This run uses the IHP SG13G2 PDK with a modified .lib file. The gates' delay, capacitance and power values were changed, so the results differ from those of the original IHP SG13G2. The other PDK files (.lef, .gds, wire RC) are unchanged.

===== config.mk =====
export PLATFORM = ihp-sg13g2
export DESIGN_NAME = ce_debounce
export DESIGN_NICKNAME = d
export VERILOG_FILES = /design/src/rtl/ce_debounce_pkg.sv /design/src/rtl/debounce_chan.sv /design/src/rtl/ce_debounce.sv
export SDC_FILE = /design/constraint.sdc
export NUM_CORES = 1
export LEC_CHECK = 0
export BUFFER_PORTS_ARGS = -buffer_cell sg13g2_buf_2
export CAP_MARGIN = 20
export CORE_ASPECT_RATIO = 0.9
export CORE_MARGIN = 18
export CORE_UTILIZATION = 52
export CTS_CLUSTER_DIAMETER = 30
export DETAILED_ROUTE_END_ITERATION = 16
export LIB_FILES = /design/modified/sg13g2_stdcell_typ_1p20V_25C.lib
export PLACE_DENSITY_LB_ADDON = 0.05
export SYNTH_ARGS = -nofsm -noshare
export SYNTH_HDL_FRONTEND = slang
export SYNTH_SLANG_ARGS = --single-unit

===== constraint.sdc =====
create_clock -name clk -period 0.8 [get_ports clk]
set_input_delay 0.04 -clock clk [delete_from_list [all_inputs] [get_ports clk]]
set_output_delay 0.04 -clock clk [all_outputs]
set_load 0.03 [all_outputs]

===== src/rtl/ce_debounce_pkg.sv =====
// Shared types and width helpers for the clock-enable paced debouncer.
// Long-press support is enabled by defining CE_DEBOUNCE_LONG_PRESS_EN.
package ce_debounce_pkg;

  typedef enum logic [1:0] {
    S_LOW,
    S_RISING,
    S_HIGH,
    S_FALLING
  } deb_state_t;

  // Bits needed to hold 0..n inclusive.
  function automatic int cnt_width(input int n);
    return (n < 1) ? 1 : $clog2(n + 1);
  endfunction

endpackage


===== src/rtl/debounce_chan.sv =====
// One debounce channel: synchroniser, ce-paced FSM, optional long counter.
// Long-press counter present only with CE_DEBOUNCE_LONG_PRESS_EN.
module debounce_chan
  import ce_debounce_pkg::*;
#(
  parameter int STABLE_CNT  = 4,
  parameter int SYNC_STAGES = 2,
  parameter int LONG_CNT    = 100
) (
  input  logic clk,
  input  logic rst,
  input  logic ce,
  input  logic din,
  output logic dout,
  output logic rise,
`ifdef CE_DEBOUNCE_LONG_PRESS_EN
  output logic fall,
  output logic long_press
`else
  output logic fall
`endif
);

  localparam int CW = cnt_width(STABLE_CNT);
  localparam logic [CW-1:0] CMAX = CW'(STABLE_CNT);

  logic [SYNC_STAGES-1:0] sync;
  logic s;

  always_ff @(posedge clk) begin
    if (rst) sync <= '0;
    else     sync <= {sync[SYNC_STAGES-2:0], din};
  end

  assign s = sync[SYNC_STAGES-1];

  deb_state_t state, state_nx;
  logic [CW-1:0] cnt, cnt_nx;
  logic hi, hi_nx;

  always_comb begin
    state_nx = state;
    cnt_nx   = cnt;
    if (ce) begin
      unique case (state)
        S_LOW: begin
          if (s) begin
            if (STABLE_CNT == 1) begin
              state_nx = S_HIGH;
            end else begin
              state_nx = S_RISING;
              cnt_nx   = CW'(1);
            end
          end
        end
        S_RISING: begin
          if (!s) begin
            state_nx = S_LOW;
            cnt_nx   = '0;
          end else if (cnt + CW'(1) == CMAX) begin
            state_nx = S_HIGH;
            cnt_nx   = '0;
          end else begin
            cnt_nx = cnt + CW'(1);
          end
        end
        S_HIGH: begin
          if (!s) begin
            if (STABLE_CNT == 1) begin
              state_nx = S_LOW;
            end else begin
              state_nx = S_FALLING;
              cnt_nx   = CW'(1);
            end
          end
        end
        S_FALLING: begin
          if (s) begin
            state_nx = S_HIGH;
            cnt_nx   = '0;
          end else if (cnt + CW'(1) == CMAX) begin
            state_nx = S_LOW;
            cnt_nx   = '0;
          end else begin
            cnt_nx = cnt + CW'(1);
          end
        end
        default: begin
          state_nx = S_LOW;
          cnt_nx   = '0;
        end
      endcase
    end
  end

  assign hi    = (state == S_HIGH) || (state == S_FALLING);
  assign hi_nx = (state_nx == S_HIGH) || (state_nx == S_FALLING);

  always_ff @(posedge clk) begin
    if (rst) begin
      state <= S_LOW;
      cnt   <= '0;
      dout  <= 1'b0;
      rise  <= 1'b0;
      fall  <= 1'b0;
    end else begin
      state <= state_nx;
      cnt   <= cnt_nx;
      dout  <= hi_nx;
      rise  <= hi_nx & ~hi;
      fall  <= ~hi_nx & hi;
    end
  end

`ifdef CE_DEBOUNCE_LONG_PRESS_EN
  localparam int LW = cnt_width(LONG_CNT);
  localparam logic [LW-1:0] LMAX = LW'(LONG_CNT);

  logic [LW-1:0] lcnt, lcnt_nx;
  logic lp_nx;

  // Counts ce samples spent high; saturates so the pulse fires once.
  always_comb begin
    lcnt_nx = lcnt;
    lp_nx   = 1'b0;
    if (ce) begin
      if (!hi_nx) begin
        lcnt_nx = '0;
      end else if (hi && lcnt != LMAX) begin
        lcnt_nx = lcnt + LW'(1);
        lp_nx   = (lcnt + LW'(1) == LMAX);
      end
    end
  end

  always_ff @(posedge clk) begin
    if (rst) begin
      lcnt       <= '0;
      long_press <= 1'b0;
    end else begin
      lcnt       <= lcnt_nx;
      long_press <= lp_nx;
    end
  end
`endif

endmodule


===== src/rtl/ce_debounce.sv =====
// Multi-channel debouncer paced by an external clock-enable pulse.
// Define CE_DEBOUNCE_LONG_PRESS_EN to add the long_press output.
module ce_debounce
  import ce_debounce_pkg::*;
#(
  parameter int CHANNELS    = 4,
  parameter int STABLE_CNT  = 4,
  parameter int SYNC_STAGES = 2,
  parameter int LONG_CNT    = 100
) (
  input  logic                clk,
  input  logic                rst,
  input  logic                ce,
  input  logic [CHANNELS-1:0] din,
  output logic [CHANNELS-1:0] dout,
  output logic [CHANNELS-1:0] rise,
`ifdef CE_DEBOUNCE_LONG_PRESS_EN
  output logic [CHANNELS-1:0] fall,
  output logic [CHANNELS-1:0] long_press
`else
  output logic [CHANNELS-1:0] fall
`endif
);

  for (genvar i = 0; i < CHANNELS; i++) begin : g_chan
    debounce_chan #(
      .STABLE_CNT (STABLE_CNT),
      .SYNC_STAGES(SYNC_STAGES),
      .LONG_CNT   (LONG_CNT)
    ) u_chan (
      .clk       (clk),
      .rst       (rst),
      .ce        (ce),
      .din       (din[i]),
      .dout      (dout[i]),
      .rise      (rise[i]),
`ifdef CE_DEBOUNCE_LONG_PRESS_EN
      .fall      (fall[i]),
      .long_press(long_press[i])
`else
      .fall      (fall[i])
`endif
    );
  end

endmodule


===== ihp-sg13g2_excerpts/config.mk =====
# Excerpt of ihp-sg13g2/config.mk
# A value set with ?= is a default, which the design's own settings replace.
export DONT_USE_CELLS += \
sg13g2_lgcp_1 \
sg13g2_sighold \
sg13g2_slgcp_1 \
sg13g2_dfrbp_2
export IO_PLACER_V ?= Metal2
export IO_PLACER_H ?= Metal3
export MIN_ROUTING_LAYER    ?= Metal2
export MAX_ROUTING_LAYER    ?= Metal5

===== ihp-sg13g2_excerpts/tech.lef =====
# Excerpt of ihp-sg13g2/lef/sg13g2_tech.lef
LAYER Metal2
  TYPE ROUTING ;
  DIRECTION VERTICAL ;
  PITCH 0.48 ;
  WIDTH 0.20 ;
END Metal2
LAYER Metal3
  TYPE ROUTING ;
  DIRECTION HORIZONTAL ;
  PITCH 0.42 ;
  WIDTH 0.20 ;
END Metal3
LAYER Metal4
  TYPE ROUTING ;
  DIRECTION VERTICAL ;
  PITCH 0.48 ;
  WIDTH 0.20 ;
END Metal4
LAYER Metal5
  TYPE ROUTING ;
  DIRECTION HORIZONTAL ;
  PITCH 0.42 ;
  WIDTH 0.20 ;
END Metal5
# Excerpt of ihp-sg13g2/lef/sg13g2_stdcell.lef
SITE CoreSite
  CLASS CORE ;
  SIZE 0.48 BY 3.78 ;
END CoreSite

===== ihp-sg13g2_excerpts/setRC.tcl =====
# Excerpt of ihp-sg13g2/setRC.tcl
# Resistance in kohm and capacitance in pF, per um of wire. Final timing uses extracted values instead.
set_layer_rc -layer Metal2 -resistance 2.53519E-03 -capacitance 1.69121E-04
set_layer_rc -layer Metal3 -resistance 1.54329E-03 -capacitance 1.82832E-04
set_layer_rc -layer Metal4 -resistance 6.31424E-04 -capacitance 1.66454E-04
set_layer_rc -layer Metal5 -resistance 6.84051E-04 -capacitance 8.57431E-05
set_wire_rc -signal -resistance 2.07259E-03 -capacitance 1.73072E-04
set_wire_rc -clock -resistance 2.48603E-03 -capacitance 1.44812E-04

===== ihp-sg13g2_excerpts/modified/cells.lib =====
/* modified .lib: these are not the original PDK's values */
/* An excerpt, not the whole library; the values are the modified ones that the flow read. It holds,
   for a selection of cell families, the type with the most instances after synthesis (run 1). Some
   cells of the worst setup path after synthesis (run 1) are included. Some of that path's arcs have
   their delay table, with only the index points near the path's slews and loads. Of an arc's
   conditions, only those that set its delay on the path are kept. The other tables are samples, cut
   to their first index points. Everything else is left out. */
/* /design/modified/sg13g2_stdcell_typ_1p20V_25C.lib (modified) */
library (sg13g2_stdcell_typ_1p20V_25C) {
  delay_model : table_lookup;
  capacitive_load_unit (1,pf);
  leakage_power_unit : "1pW";
  time_unit : "1ns";
  voltage_unit : "1V";
  nom_voltage : 1.2;
  power_lut_template (POWER_7x7ds1) {
    variable_1 : input_transition_time;
    variable_2 : total_output_net_capacitance;
  }
  lu_table_template (TIMING_DELAY_7x7ds1) {
    variable_1 : input_net_transition;
    variable_2 : total_output_net_capacitance;
  }
  power_lut_template (passive_POWER_7x1ds1) {
    variable_1 : input_transition_time;
  }
  cell (sg13g2_a21oi_1) {
    area : 9.072;
    cell_leakage_power : 64.1071;
    pin (Y) {
      direction : "output";
      function : "!((A1*A2)+B1)";
      timing () {
        related_pin : "A1";
        timing_sense : negative_unate;
        timing_type : combinational;
        cell_rise (TIMING_DELAY_7x7ds1) {
          index_1 ("0.0186, 0.0966, 0.174");
          index_2 ("0.001, 0.0234, 0.039");
          values ( \
            "0.0445647, 0.169768, 0.255299", \
            "0.0690154, 0.200604, 0.286538", \
            "0.0823998, 0.226529, 0.313557" \
          );
        }
      }
    }
    pin (A1) {
      direction : "input";
      capacitance : 0.00319476;
    }
    pin (A2) {
      direction : "input";
      capacitance : 0.00323246;
    }
    pin (B1) {
      direction : "input";
      capacitance : 0.00305099;
    }
  }
  cell (sg13g2_buf_1) {
    area : 7.2576;
    cell_leakage_power : 60.6744;
    pin (X) {
      direction : "output";
      function : "A";
      timing () {
        related_pin : "A";
        timing_sense : positive_unate;
        timing_type : combinational;
        cell_rise (TIMING_DELAY_7x7ds1) {
          index_1 ("0.0186, 0.0966, 0.174");
          index_2 ("0.001, 0.0234, 0.039");
          values ( \
            "0.056162, 0.130306, 0.179547", \
            "0.093761, 0.168628, 0.217949", \
            "0.11728, 0.19298, 0.242208" \
          );
        }
      }
    }
    pin (A) {
      direction : "input";
      capacitance : 0.00244446;
    }
  }
  cell (sg13g2_dfrbpq_1) {
    area : 48.9888;
    cell_leakage_power : 372.677;
    pin (Q) {
      direction : "output";
      function : "IQ";
      timing () {
        related_pin : "CLK";
        timing_sense : non_unate;
        timing_type : rising_edge;
        cell_rise (TIMING_DELAY_7x7ds1) {
          index_1 ("0.0186, 0.0966");
          index_2 ("0.0234, 0.039");
          values ( \
            "0.214909, 0.256926", \
            "0.251911, 0.29404" \
          );
        }
      }
    }
    pin (CLK) {
      direction : "input";
      capacitance : 0.00296356;
      internal_power () {
        rise_power (passive_POWER_7x1ds1) {
          index_1 ("0.0186, 0.0966, 0.174");
          values ( \
            "0.0152446, 0.0147115, 0.0147479" \
          );
        }
      }
    }
    pin (D) {
      direction : "input";
      capacitance : 0.00151899;
    }
    pin (RESET_B) {
      direction : "input";
      capacitance : 0.00544273;
    }
    ff (IQ,IQN) {
      clear : "RESET_B'";
      clocked_on : "CLK";
      next_state : "D";
    }
  }
  cell (sg13g2_inv_1) {
    area : 5.4432;
    cell_leakage_power : 37.8019;
    pin (Y) {
      direction : "output";
      function : "!(A)";
      timing () {
        related_pin : "A";
        timing_sense : negative_unate;
        timing_type : combinational;
        cell_rise (TIMING_DELAY_7x7ds1) {
          index_1 ("0.0186, 0.0966, 0.174");
          index_2 ("0.001, 0.0234");
          values ( \
            "0.0292019, 0.120554", \
            "0.0565634, 0.180878", \
            "0.0702322, 0.228663" \
          );
        }
      }
    }
    pin (A) {
      direction : "input";
      capacitance : 0.00283878;
    }
  }
  cell (sg13g2_mux2_1) {
    area : 18.144;
    cell_leakage_power : 266.046;
    pin (X) {
      direction : "output";
      function : "(!S*A0)+(S*A1)";
      timing () {
        related_pin : "A0";
        timing_sense : positive_unate;
        timing_type : combinational;
        cell_rise (TIMING_DELAY_7x7ds1) {
          index_1 ("0.0186, 0.0966");
          index_2 ("0.001, 0.0234, 0.039");
          values ( \
            "0.0699862, 0.132546, 0.171869", \
            "0.101446, 0.1643, 0.203709" \
          );
        }
      }
    }
    pin (A0) {
      direction : "input";
      capacitance : 0.00344788;
    }
    pin (A1) {
      direction : "input";
      capacitance : 0.00357692;
    }
    pin (S) {
      direction : "input";
      capacitance : 0.00626238;
    }
  }
  cell (sg13g2_nand2b_1) {
    area : 9.072;
    cell_leakage_power : 99.0359;
    pin (Y) {
      direction : "output";
      function : "!(!A_N*B)";
      timing () {
        related_pin : "A_N";
        timing_sense : positive_unate;
        timing_type : combinational;
        cell_rise (TIMING_DELAY_7x7ds1) {
          index_1 ("0.0186, 0.0966");
          index_2 ("0.001, 0.0234, 0.039");
          values ( \
            "0.0390674, 0.0881723, 0.120813", \
            "0.0640808, 0.113614, 0.146395" \
          );
        }
      }
      internal_power () {
        related_pin : "B";
        rise_power (POWER_7x7ds1) {
          index_1 ("0.0186, 0.0966, 0.174");
          index_2 ("0.001, 0.0234");
          values ( \
            "0.001813, 0.00194888", \
            "0.00168462, 0.00183182", \
            "0.00180033, 0.00177828" \
          );
        }
      }
    }
    pin (A_N) {
      direction : "input";
      capacitance : 0.00284757;
    }
    pin (B) {
      direction : "input";
      capacitance : 0.00384222;
    }
  }
  cell (sg13g2_nor2_1) {
    area : 7.2576;
    pin (Y) {
      direction : "output";
      function : "!(A+B)";
      timing () {
        related_pin : "B";
        timing_sense : negative_unate;
        timing_type : combinational;
        cell_fall (TIMING_DELAY_7x7ds1) {
          index_1 ("0.0186, 0.0966, 0.174, 0.3294");
          index_2 ("0.001, 0.0234, 0.039");
          values ( \
            "0.0287397, 0.0966002, 0.141756", \
            "0.0565874, 0.156913, 0.20592", \
            "0.0714521, 0.201946, 0.259626", \
            "0.0902187, 0.269282, 0.343621" \
          );
        }
      }
    }
    pin (A) {
      direction : "input";
      capacitance : 0.00328393;
    }
    pin (B) {
      direction : "input";
      capacitance : 0.00315258;
    }
  }
  cell (sg13g2_nor2b_1) {
    area : 9.072;
    cell_leakage_power : 82.0625;
    pin (Y) {
      direction : "output";
      function : "!(A+!B_N)";
      internal_power () {
        related_pin : "B_N";
        rise_power (POWER_7x7ds1) {
          index_1 ("0.0186, 0.0966");
          index_2 ("0.001, 0.0234, 0.039");
          values ( \
            "0.00484608, 0.00503185, 0.00501859", \
            "0.00473543, 0.00497321, 0.00507726" \
          );
        }
      }
    }
    pin (A) {
      direction : "input";
      capacitance : 0.00315736;
    }
    pin (B_N) {
      direction : "input";
      capacitance : 0.0024472;
    }
  }
  cell (sg13g2_nor4_1) {
    area : 10.8864;
    pin (Y) {
      direction : "output";
      function : "!(A+B+C+D)";
      timing () {
        related_pin : "C";
        timing_sense : negative_unate;
        timing_type : combinational;
        cell_rise (TIMING_DELAY_7x7ds1) {
          index_1 ("0.0186, 0.0966");
          index_2 ("0.001, 0.0234");
          values ( \
            "0.127897, 0.477558", \
            "0.159251, 0.511407" \
          );
        }
      }
    }
    pin (A) {
      direction : "input";
      capacitance : 0.00322569;
    }
    pin (B) {
      direction : "input";
      capacitance : 0.00324324;
    }
    pin (C) {
      direction : "input";
      capacitance : 0.00321012;
    }
    pin (D) {
      direction : "input";
      capacitance : 0.0030592;
    }
  }
  cell (sg13g2_or3_1) {
    area : 12.7008;
    cell_leakage_power : 82.9076;
    pin (X) {
      direction : "output";
      function : "(A+B+C)";
      timing () {
        related_pin : "A";
        timing_sense : positive_unate;
        timing_type : combinational;
        cell_rise (TIMING_DELAY_7x7ds1) {
          index_1 ("0.0186, 0.0966");
          index_2 ("0.001, 0.0234");
          values ( \
            "0.0845689, 0.173178", \
            "0.138129, 0.227255" \
          );
        }
      }
    }
    pin (A) {
      direction : "input";
      capacitance : 0.0028796;
    }
    pin (B) {
      direction : "input";
      capacitance : 0.00280567;
    }
    pin (C) {
      direction : "input";
      capacitance : 0.00266742;
    }
  }
  cell (sg13g2_tiehi) {
    area : 7.2576;
    cell_leakage_power : 35.4203;
    pin (L_HI) {
      direction : "output";
      function : "1";
    }
  }
  cell (sg13g2_xnor2_1) {
    area : 14.5152;
    cell_leakage_power : 171.395;
    pin (Y) {
      direction : "output";
      function : "!(A^B)";
    }
    pin (A) {
      direction : "input";
      capacitance : 0.00573423;
    }
    pin (B) {
      direction : "input";
      capacitance : 0.00519008;
    }
  }
  cell (sg13g2_xor2_1) {
    area : 14.5152;
    pin (X) {
      direction : "output";
      function : "(A^B)";
      timing () {
        related_pin : "A";
        timing_sense : positive_unate;
        timing_type : combinational;
        when : "!B";
        cell_rise (TIMING_DELAY_7x7ds1) {
          index_1 ("0.0966, 0.174");
          index_2 ("0.001, 0.0234, 0.039");
          values ( \
            "0.105441, 0.234574, 0.322529", \
            "0.129604, 0.258124, 0.345906" \
          );
        }
      }
    }
    pin (A) {
      direction : "input";
      capacitance : 0.00586018;
    }
    pin (B) {
      direction : "input";
      capacitance : 0.00523832;
    }
  }
}

# results with the modified .lib
[Yosys cells after proc, flatten, opt, wreduce, memory -nomap -nowiden]
Cells that the tools add are included.
Operators by class
  mux-type cells: 56
  reduce and logical (&&, ||, !) cells: 16
  bitwise logic cells: 16
  equal/unequal tests: 32
  $add $sub $neg: 4
Operator list (count)
  $mux W3: 20
  $mux W2: 28
  $pmux W3 S4: 4
  $eq A2 B2 Y1 const B: 16
  $pmux W2 S4: 4
  $add A3 B1 Y3 const B: 4
  $eq A3 B3 Y1 const B: 4
  $reduce_and A3 Y1: 4
  $and A1 B1 Y1: 8
  $eq A2 B1 Y1 const B: 4
  $logic_not A2 Y1: 4
  $logic_or A1 B1 Y1: 8
  $ne A2 B1 Y1 const B: 4
  $ne A2 B2 Y1 const B: 4
  $not A1 Y1: 8
Storage, ports and cells
  input bits: 7
  register bits: 40
  word-level logic and storage cells: 148
  output and inout bits: 12

[Depth between registers and ports, before layout]
Gate-level depths: netlist (run 1).
  word-level depth: 10
  mapped depth: 5
  gate-level depth less buffers: 3

[By module]
From an unflattened synthesis (run 1), not the netlist that was laid out.
Unflattened totals
  cell total of the unflattened synthesis: 184
  area, all modules: 3302.1 um^2
By module, submodules not included
  debounce_chan: cells an instance 46, area an instance 825.5 um^2, seq. area each 440.9 um^2, instances 4

[Worst setup path before layout (run 1)]
Ideal clock, no wire load.
  path kind: reg-to-reg
  start: register g_chan[2].u_chan.state[1]
  end: register g_chan[2].u_chan.state[0]
  arrival time: 0.585 ns
  setup time: 0.144 ns
  slack: 0.071 ns
  clock period less this slack: 0.729 ns
  data required time: 0.656 ns
  buffers on the path: 0
  cell stages (with the launch flop): 4
  path through: dfrbpq_1 xor2_1 nor2_1 nor4_1
On the way
  word-level cells in the longest chain between the ends: 3
  elaborated cells between the ends (all ways): 6
  those cells by class: eq/ne (3); mux (2); reduce/logical (1)
RTL lines
  from (decl): line debounce_chan.sv:37  | deb_state_t state, state_nx;
  from (signal assigned): line debounce_chan.sv:107  | state <= state_nx;
  $eq A2 B2 Y1, or another cell as far along: line debounce_chan.sv:45  | unique case (state)
  $pmux W2 S4 *: line debounce_chan.sv:45
  $mux W2 *: line debounce_chan.sv:44  | if (ce) begin
Every way passes the cells marked *; elsewhere a longest branch is shown, timed or not.
A chain may end at the register's enable or synchronous reset.

[Worst setup path in the final report (run 1)]
  start: register g_chan[3].u_chan.state[0]
  end: register g_chan[3].u_chan.fall
On the way
  word-level cells in the longest chain between the ends: 8
  elaborated cells between the ends (all ways): 18
  those cells by class: eq/ne (5); mux (8); bitwise (2); reduce/logical (3)
RTL lines
  from (decl): line debounce_chan.sv:37
  from (signal assigned): line debounce_chan.sv:107
  $mux W2 (on tied branches): line debounce_chan.sv:81, debounce_chan.sv:60
  $mux W2 (on tied branches): line debounce_chan.sv:78, debounce_chan.sv:57
  $pmux W2 S4: line debounce_chan.sv:45
  $mux W2: line debounce_chan.sv:44
  $eq A2 B2 Y1: line debounce_chan.sv:97  | assign hi_nx = (state_nx == S_HIGH) || (state_nx == S_FALLING);
  $logic_or A1 B1 Y1: line debounce_chan.sv:97
  $not A1 Y1: line debounce_chan.sv:111  | fall <= ~hi_nx & hi;
  $and A1 B1 Y1 *: line debounce_chan.sv:111
  to (signal assigned): line debounce_chan.sv:111
  to (decl): line debounce_chan.sv:20  | output logic fall
Marked as above.

[Cells and area after synthesis (run 1), for the excerpt's cell types]
Instances and area
  dfrbpq_1: count 36, area of all instances 1763.6 um^2
  nor2b_1: count 20, area of all instances 181.4 um^2
  nand2b_1: count 16, area of all instances 145.2 um^2
  buf_1: count 14, area of all instances 101.6 um^2
  nor2_1: count 12, area of all instances 87.1 um^2
  a21oi_1: count 8, area of all instances 72.6 um^2
  inv_1: count 5, area of all instances 27.2 um^2
  mux2_1: count 4, area of all instances 72.6 um^2
  xnor2_1: count 4, area of all instances 58.1 um^2
  xor2_1: count 4, area of all instances 58.1 um^2
  or3_1: count 4, area of all instances 50.8 um^2
  nor4_1: count 4, area of all instances 43.5 um^2
  tiehi: count 1, area of all instances 7.3 um^2
  other types (14): count 59, area of all instances 700.2 um^2
  all cells: count 191, area of all instances 3369.2 um^2

[Slew, load and delay along the worst setup path after synthesis (run 1)]
Ideal clock, no wire load.
Start of the path
  path kind: reg-to-reg
  launch clock arrival: 0.0000 ns
Arc by arc
  dfrbpq_1: pins CLK to Q, transitions rise to rise, slew at the input 0.0000 ns, fanout 6, load 0.0235 pF, arc delay 0.2064 ns, output arrival 0.2064 ns
  xor2_1: pins A to X, transitions rise to rise, slew at the input 0.1006 ns, fanout 3, load 0.0104 pF, arc delay 0.1612 ns, output arrival 0.3676 ns
  nor2_1: pins B to Y, transitions rise to fall, slew at the input 0.1141 ns, fanout 1, load 0.0032 pF, arc delay 0.0704 ns, output arrival 0.4380 ns
  nor4_1: pins C to Y, transitions fall to rise, slew at the input 0.0465 ns, fanout 1, load 0.0015 pF, arc delay 0.1471 ns, output arrival 0.5851 ns
At the end point
  arrival time: 0.5851 ns
  data required time: 0.6560 ns
  slack: 0.0709 ns

# results with the modified .lib
==> impl_metrics.ini, run 1 <==
[route]
first_pass_iters = 4
vias = 1497
vias_per_cell = 5.35
wl_um = 5460
ant_nets = 0
drcViolationCount = 0
avgRoutedWirePerCell_um = 19.5
detail_route.iter0.violations = 63

[timing]
fin_crit_sh = 0.978
maxSlewViolCount = 0
setup_viol = 0
tns_ns = 0
setup_ws_ns = 0.0174
worst_pin_slew_ns = 0.204
fin_skew_ns = 0.00794
drv_fanout = 0
slew-limit-headroom = 0.919
period_needed_ns = 0.783
final_hold_viol_count = 0
max_freq_mhz = 1280
rsz0062_at_grt = true

[floorplan]
num_io_pins = 19
row_count = 19
die_w_um = 121
taps = 0
initial_core_util = 0.555
die_h_um = 112
die-area_um2 = 13600
core_um2 = 6070

[global_routing]
grt_max_degree = 9
antenna_found_initial = 0
track_usage = 0.0589
grt_pass1_vias = 1497
grt_pass1_wl_um = 8660
grt-ovfl-total = 0

[cells_and_area]
nFillCells = 275
final_util = 0.696
num_antenna_cells = 0
num-nets-final = 285
final_layout_size_suffix_gt1_frac = 0.232
area_growth_syn_to_layout_pct = 25.4

[logic_synthesis]
synthCells = 191
synthesis.area_um2 = 3370
synth_warnings = 1
synth_ff_type = dfrbpq_1
avgSynthCellArea_um2 = 17.6
ys_ff_latch = 36
ys_types = 27
ys_seq_area_frac = 0.523

[clock_tree]
cts_sinks = 36
numCtsBuffers = 9
clock_path_buffers = 2
cts_tree = done
cts.htree.levels = 3
clkTransAtPathRegs_ns = 0.05
clk_latency_ns = 0.27
clock-root-buffer = buf_4

[min_path]
hp-class = in -> reg
min_path_cells = 2

[power_and_ir_drop]
p_leak_nw = 88.4
ir_drop_mv = 7.00
power_mw = 4.45
p_per_area_nw_per_um2 = 1050

[placement]
portBuffers = 18
gp_congestion = 0.468
dp_hpwl_um = 4010
dp_worst_setup_slack_ns = 0.0137

[worst_setup_path]
start_kind = register
worstPathMaxFanout = 3
required_ns = 0.93
r2r_cells = 3
cp-end-kind = register
arrival_ns = 0.91
critPathKind = reg -> reg

[job]
maxCapViolCount = 0

[run_status]
status = finished, final reports clean
-- power breakdown --
part	switching [mW]	internal [mW]
combinational	0.122	0.0920
sequential	0.0151	3.41
clock	0.438	0.380
total	0.574	3.88
-- final timing paths --
path | to | start | slack (ns)
worst min-delay path | g_chan[0].u_chan.state[0] | rst | 0.02
worst min register to register | g_chan[0].u_chan.sync[1] | g_chan[0].u_chan.sync[0] | 0.28
worst max-delay path | g_chan[3].u_chan.fall | g_chan[3].u_chan.state[0] | 0.02
worst max register to register | g_chan[3].u_chan.fall | g_chan[3].u_chan.state[0] | 0.02
-- state kept, by name, summed over array words and instances, names as in the netlist --
register and count:
g_chan.u_chan.sync 8, g_chan.u_chan.fall 4, g_chan.u_chan.cnt 12, g_chan.u_chan.dout 2, g_chan.u_chan.state 6, g_chan.u_chan.rise 4
-- layout make-up --
| cell class | instances | area (µm²) | share of cell area |
|---|---|---|---|
| clock buffer | 9 | 131 | 0.0309 |
| clock inverter | 4 | 21.8 | 0.00515 |
| inverter | 6 | 38.1 | 0.00902 |
| multi-input combinational | 128 | 1380 | 0.328 |
| sequential | 36 | 1780 | 0.422 |
| tie | 36 | 261 | 0.0619 |
| timing repair buffer | 61 | 606 | 0.143 |
-- synthesized netlist by cell type, types with 5 or more instances --
cell type  instances  area share
inv_1              5      0.0081
dfrbpq_1          36        0.52
buf_1             14       0.030
a21oi_1            8       0.022
nand2b_1          16       0.043
nand3_1            8       0.022
nor2b_1           20       0.054
nor2_1            12       0.026
nand2_1            8       0.017
nor3_1             8       0.022
nand3b_1           8       0.030
-- cell usage in the layout, fill, tap and decap left out --
master,n
nor2b_1,20
buf_8,4
buf_1,28
a21oi_1,7
tiehi,36
inv_1,9
nand4_1,4
nor4_2,2
nand2_2,6
nor3_2,7
dlygate4sd3_1,4
nand2_1,6
buf_2,22
nand3b_1,8
mux2_1,4
nor2_1,12
xnor2_1,4
a221oi_1,4
dfrbpq_2,10
a21oi_2,1
xor2_1,4
inv_4,1
nand3_1,8
nand2b_1,16
nor3_1,5
dfrbpq_1,26
buf_4,12
or3_1,4
nor4_1,2
a22oi_1,4
-- what timing repair did --
action	in CTS	in global routing
pin swaps	0	11
setup buffers	0	4
endpoints found under the setup margin	2	16
endpoints found under the hold margin	4	0
resized for setup	4	25
hold buffers	4	0
-- metal layers --
layer,vias to the layer above,wire (µm),part of all wire,track usage
Metal4,0,232,0.043,0
Metal2,640,3180,0.58,0.155
Metal3,46,2050,0.38,0.0878
Metal5,-,0,0,0
Metal1,811,-,-,-
-- critical path, cell delays in order (launching register included) --
cell      delay (ns)
dfrbpq_2        0.20
nand2_2         0.07
or3_1           0.25
nor3_2          0.12
-- metrics by stage --
step / cell area [µm²] / hold slack (ns) / std cells
after global placement: 3850 / 0.224 / 259
final: 4220 / 0.0158 / 280
after CTS: 4080 / 0.0140 / 276
after floorplan: 3620 / 0.147 / 226
after global routing: 4220 / 0.0103 / 280
after detailed placement: 3850 / 0.223 / 259
-- kinds of logic after synthesis --
logic type	count (synthesis)	synth area share
buffers and inverters	26	0.0802
other	1	0.00215
XOR/XNOR	8	0.0345
flip-flops	36	0.523
multiplexers	4	0.0215
AO/OA/AOI/OAI	16	0.0517
AND/OR/NAND/NOR	100	0.286
No activity file was read; power rests on OpenSTA's default activity.
==> run 2, diff against run 1 <==
--- a/config.mk
+++ b/config.mk
@@ -5,11 +5,12 @@
 export SDC_FILE = /design/constraint.sdc
 export NUM_CORES = 1
 export LEC_CHECK = 0
+export ABC_CLOCK_PERIOD_IN_PS = 980
 export BUFFER_PORTS_ARGS = -buffer_cell sg13g2_buf_2
 export CAP_MARGIN = 20
 export CORE_ASPECT_RATIO = 0.9
 export CORE_MARGIN = 18
-export CORE_UTILIZATION = 52
+export CORE_UTILIZATION = 55
 export CTS_CLUSTER_DIAMETER = 30
 export DETAILED_ROUTE_END_ITERATION = 16
 export LIB_FILES = /design/modified/sg13g2_stdcell_typ_1p20V_25C.lib
==> constraint.sdc (replaced) <==
create_clock -name clk -period 0.98 [get_ports clk]
set_input_delay 0.049 -clock clk [delete_from_list [all_inputs] [get_ports clk]]
set_output_delay 0.049 -clock clk [all_outputs]
set_load 0.03 [all_outputs]
# results with the modified .lib
==> run 2 against run 1 <==
Global-route usage shrank 0.61 points. Wire length shrank 12%. Clock skew shrank 0.00065 ns. Critical path type unchanged. Highest routed layer is now Metal5.
==> impl_metrics.ini, run 2 (synthesis results as in run 1) <==
[power_and_ir_drop]
p_per_area_nw_per_um2 = 921
ir_drop_mv = 6.65
p_leak_nw = 86.9

[worst_setup_path]
r2r_slack_ns = 0.10
worstPathMaxFanout = 6
cpMaxStageDelayCell = dfrbpq_1
start_kind = register
cp-end-kind = register
required_ns = 1.08
critical_path.cell_chain = xor2_1, nor2_1, nor4_2
max_stage_delay_ns = 0.25
critPathKind = reg -> reg
arrival_ns = 0.97

[clock_tree]
cts_sinks = 36
clk_latency_ns = 0.26
clock-root-buffer = buf_4
cts_tree = done
cts.htree.levels = 3
clkTransAtPathRegs_ns = 0.04
clock_path_buffers = 2
numCtsBuffers = 9

[cells_and_area]
num_antenna_cells = 0
num-nets-final = 261
final_layout_size_suffix_gt1_frac = 0.156
regMostFlops = g_chan.u_chan.cnt
largest_register_ffs = 12
area_growth_syn_to_layout_pct = 16.0
top_regs = g_chan.u_chan.cnt x12, g_chan.u_chan.sync x8, g_chan.u_chan.state x6
final_cell_mix = dfrbpq_1, tiehi, nor2b_1

[route]
wl_um = 4790
drcViolationCount = 0
dr_wl_metal4_um = 167
ant_nets = 0
metal3WireLength_um = 2030
detail_route.iter0.violations = 72
vias = 1402
first_pass_iters = 4
drt-metal2-wl_um = 2580
vias_per_cell = 5.48
avgRoutedWirePerCell_um = 18.7

[floorplan]
die_w_um = 119
initial_core_util = 0.572
die-area_um2 = 13100
num_io_pins = 19
taps = 0
row_count = 19
core_um2 = 5890
die_h_um = 110

[timing]
maxSlewViolCount = 0
fin_crit_sh = 0.895
setup_ws_ns = 0.103
fin_skew_ns = 0.00729
period_needed_ns = 0.877
final_hold_viol_count = 0
drv_fanout = 0
worst_pin_slew_ns = 0.200
slew-limit-headroom = 0.920
tns_ns = 0
rsz0062_at_grt = false
setup_viol = 0
max_freq_mhz = 1140

[global_routing]
antenna_found_initial = 0
grt_max_degree = 9
grt_pass1_vias = 1362
grt-ovfl-total = 0
track_usage = 0.0528
grt_pass1_wl_um = 7710

[job]
maxCapViolCount = 0

[run_status]
status = finished, final reports clean

[placement]
gp_congestion = 0.472
dp_worst_setup_slack_ns = 0.0426
dp_hpwl_um = 3540
portBuffers = 18

[min_path]
hp-class = in -> reg
-- run 2: path summary, 6_finish.rpt --
path                                  from                        end  cells after the start
setup / recovery     g_chan[3].u_chan.dout  g_chan[3].u_chan.state[0]                      3
hold / removal                         rst    g_chan[1].u_chan.cnt[0]                      2
setup reg to reg     g_chan[3].u_chan.dout  g_chan[3].u_chan.state[0]                      3
hold reg to reg   g_chan[3].u_chan.sync[0]   g_chan[3].u_chan.sync[1]                      1
-- run 2: stage by stage --
step | hold slack [ns] | cells | power (mW) | instance area, µm² | utilization
final | 0.0269 | 256 | 3.60 | 3910 | 0.663
after floorplan | 0.156 | 226 | 2.94 | 3620 | -
after CTS | 0.0179 | 256 | 3.62 | 3900 | 0.661
after detailed placement | 0.232 | 239 | 2.97 | 3680 | 0.624
after global placement | 0.230 | 239 | 2.96 | 3680 | 0.624
after global routing | 0.0260 | 256 | 3.70 | 3910 | 0.663
-- run 2: metal layers --
layer,vias up,global-route usage,share of wire
Metal1,759,-,-
Metal2,599,0.135,0.54
Metal3,42,0.0824,0.42
Metal4,2,0,0.035
Metal5,-,0,0.0023
-- run 2: final cells by class --
type                    count  area (µm²)
fillers                   303        1990
flip-flops and latches     36        1760
multi-input cells         128        1340
repair buffers             37         354
tie cells                  36         261
clock buffers               9         131
inverters                   6        38.1
clock inverters             4        21.8
-- run 2: worst max-delay path: cells and delay by family (launching register included) --
kind | cells | cell delay [ns]
xor gates and xnor gates | 1 | 0.18
DFF | 1 | 0.25
and+or+nand+nor | 2 | 0.29
-- run 2: repair_timing --
item                                    in CTS  in global routing
endpoints found under the setup margin       0                  1
hold buffers                                 4                  0
gates resized for setup                      0                  1
hold endpoints to repair                     4                  0
setup buffers                                0                  0
-- run 2: where the power goes --
group	internal, mW	switching, mW	total, mW
clock	0.310	0.346	0.656
combinational	0.0624	0.0821	0.145
sequential	2.78	0.0205	2.80
total	3.15	0.449	3.60
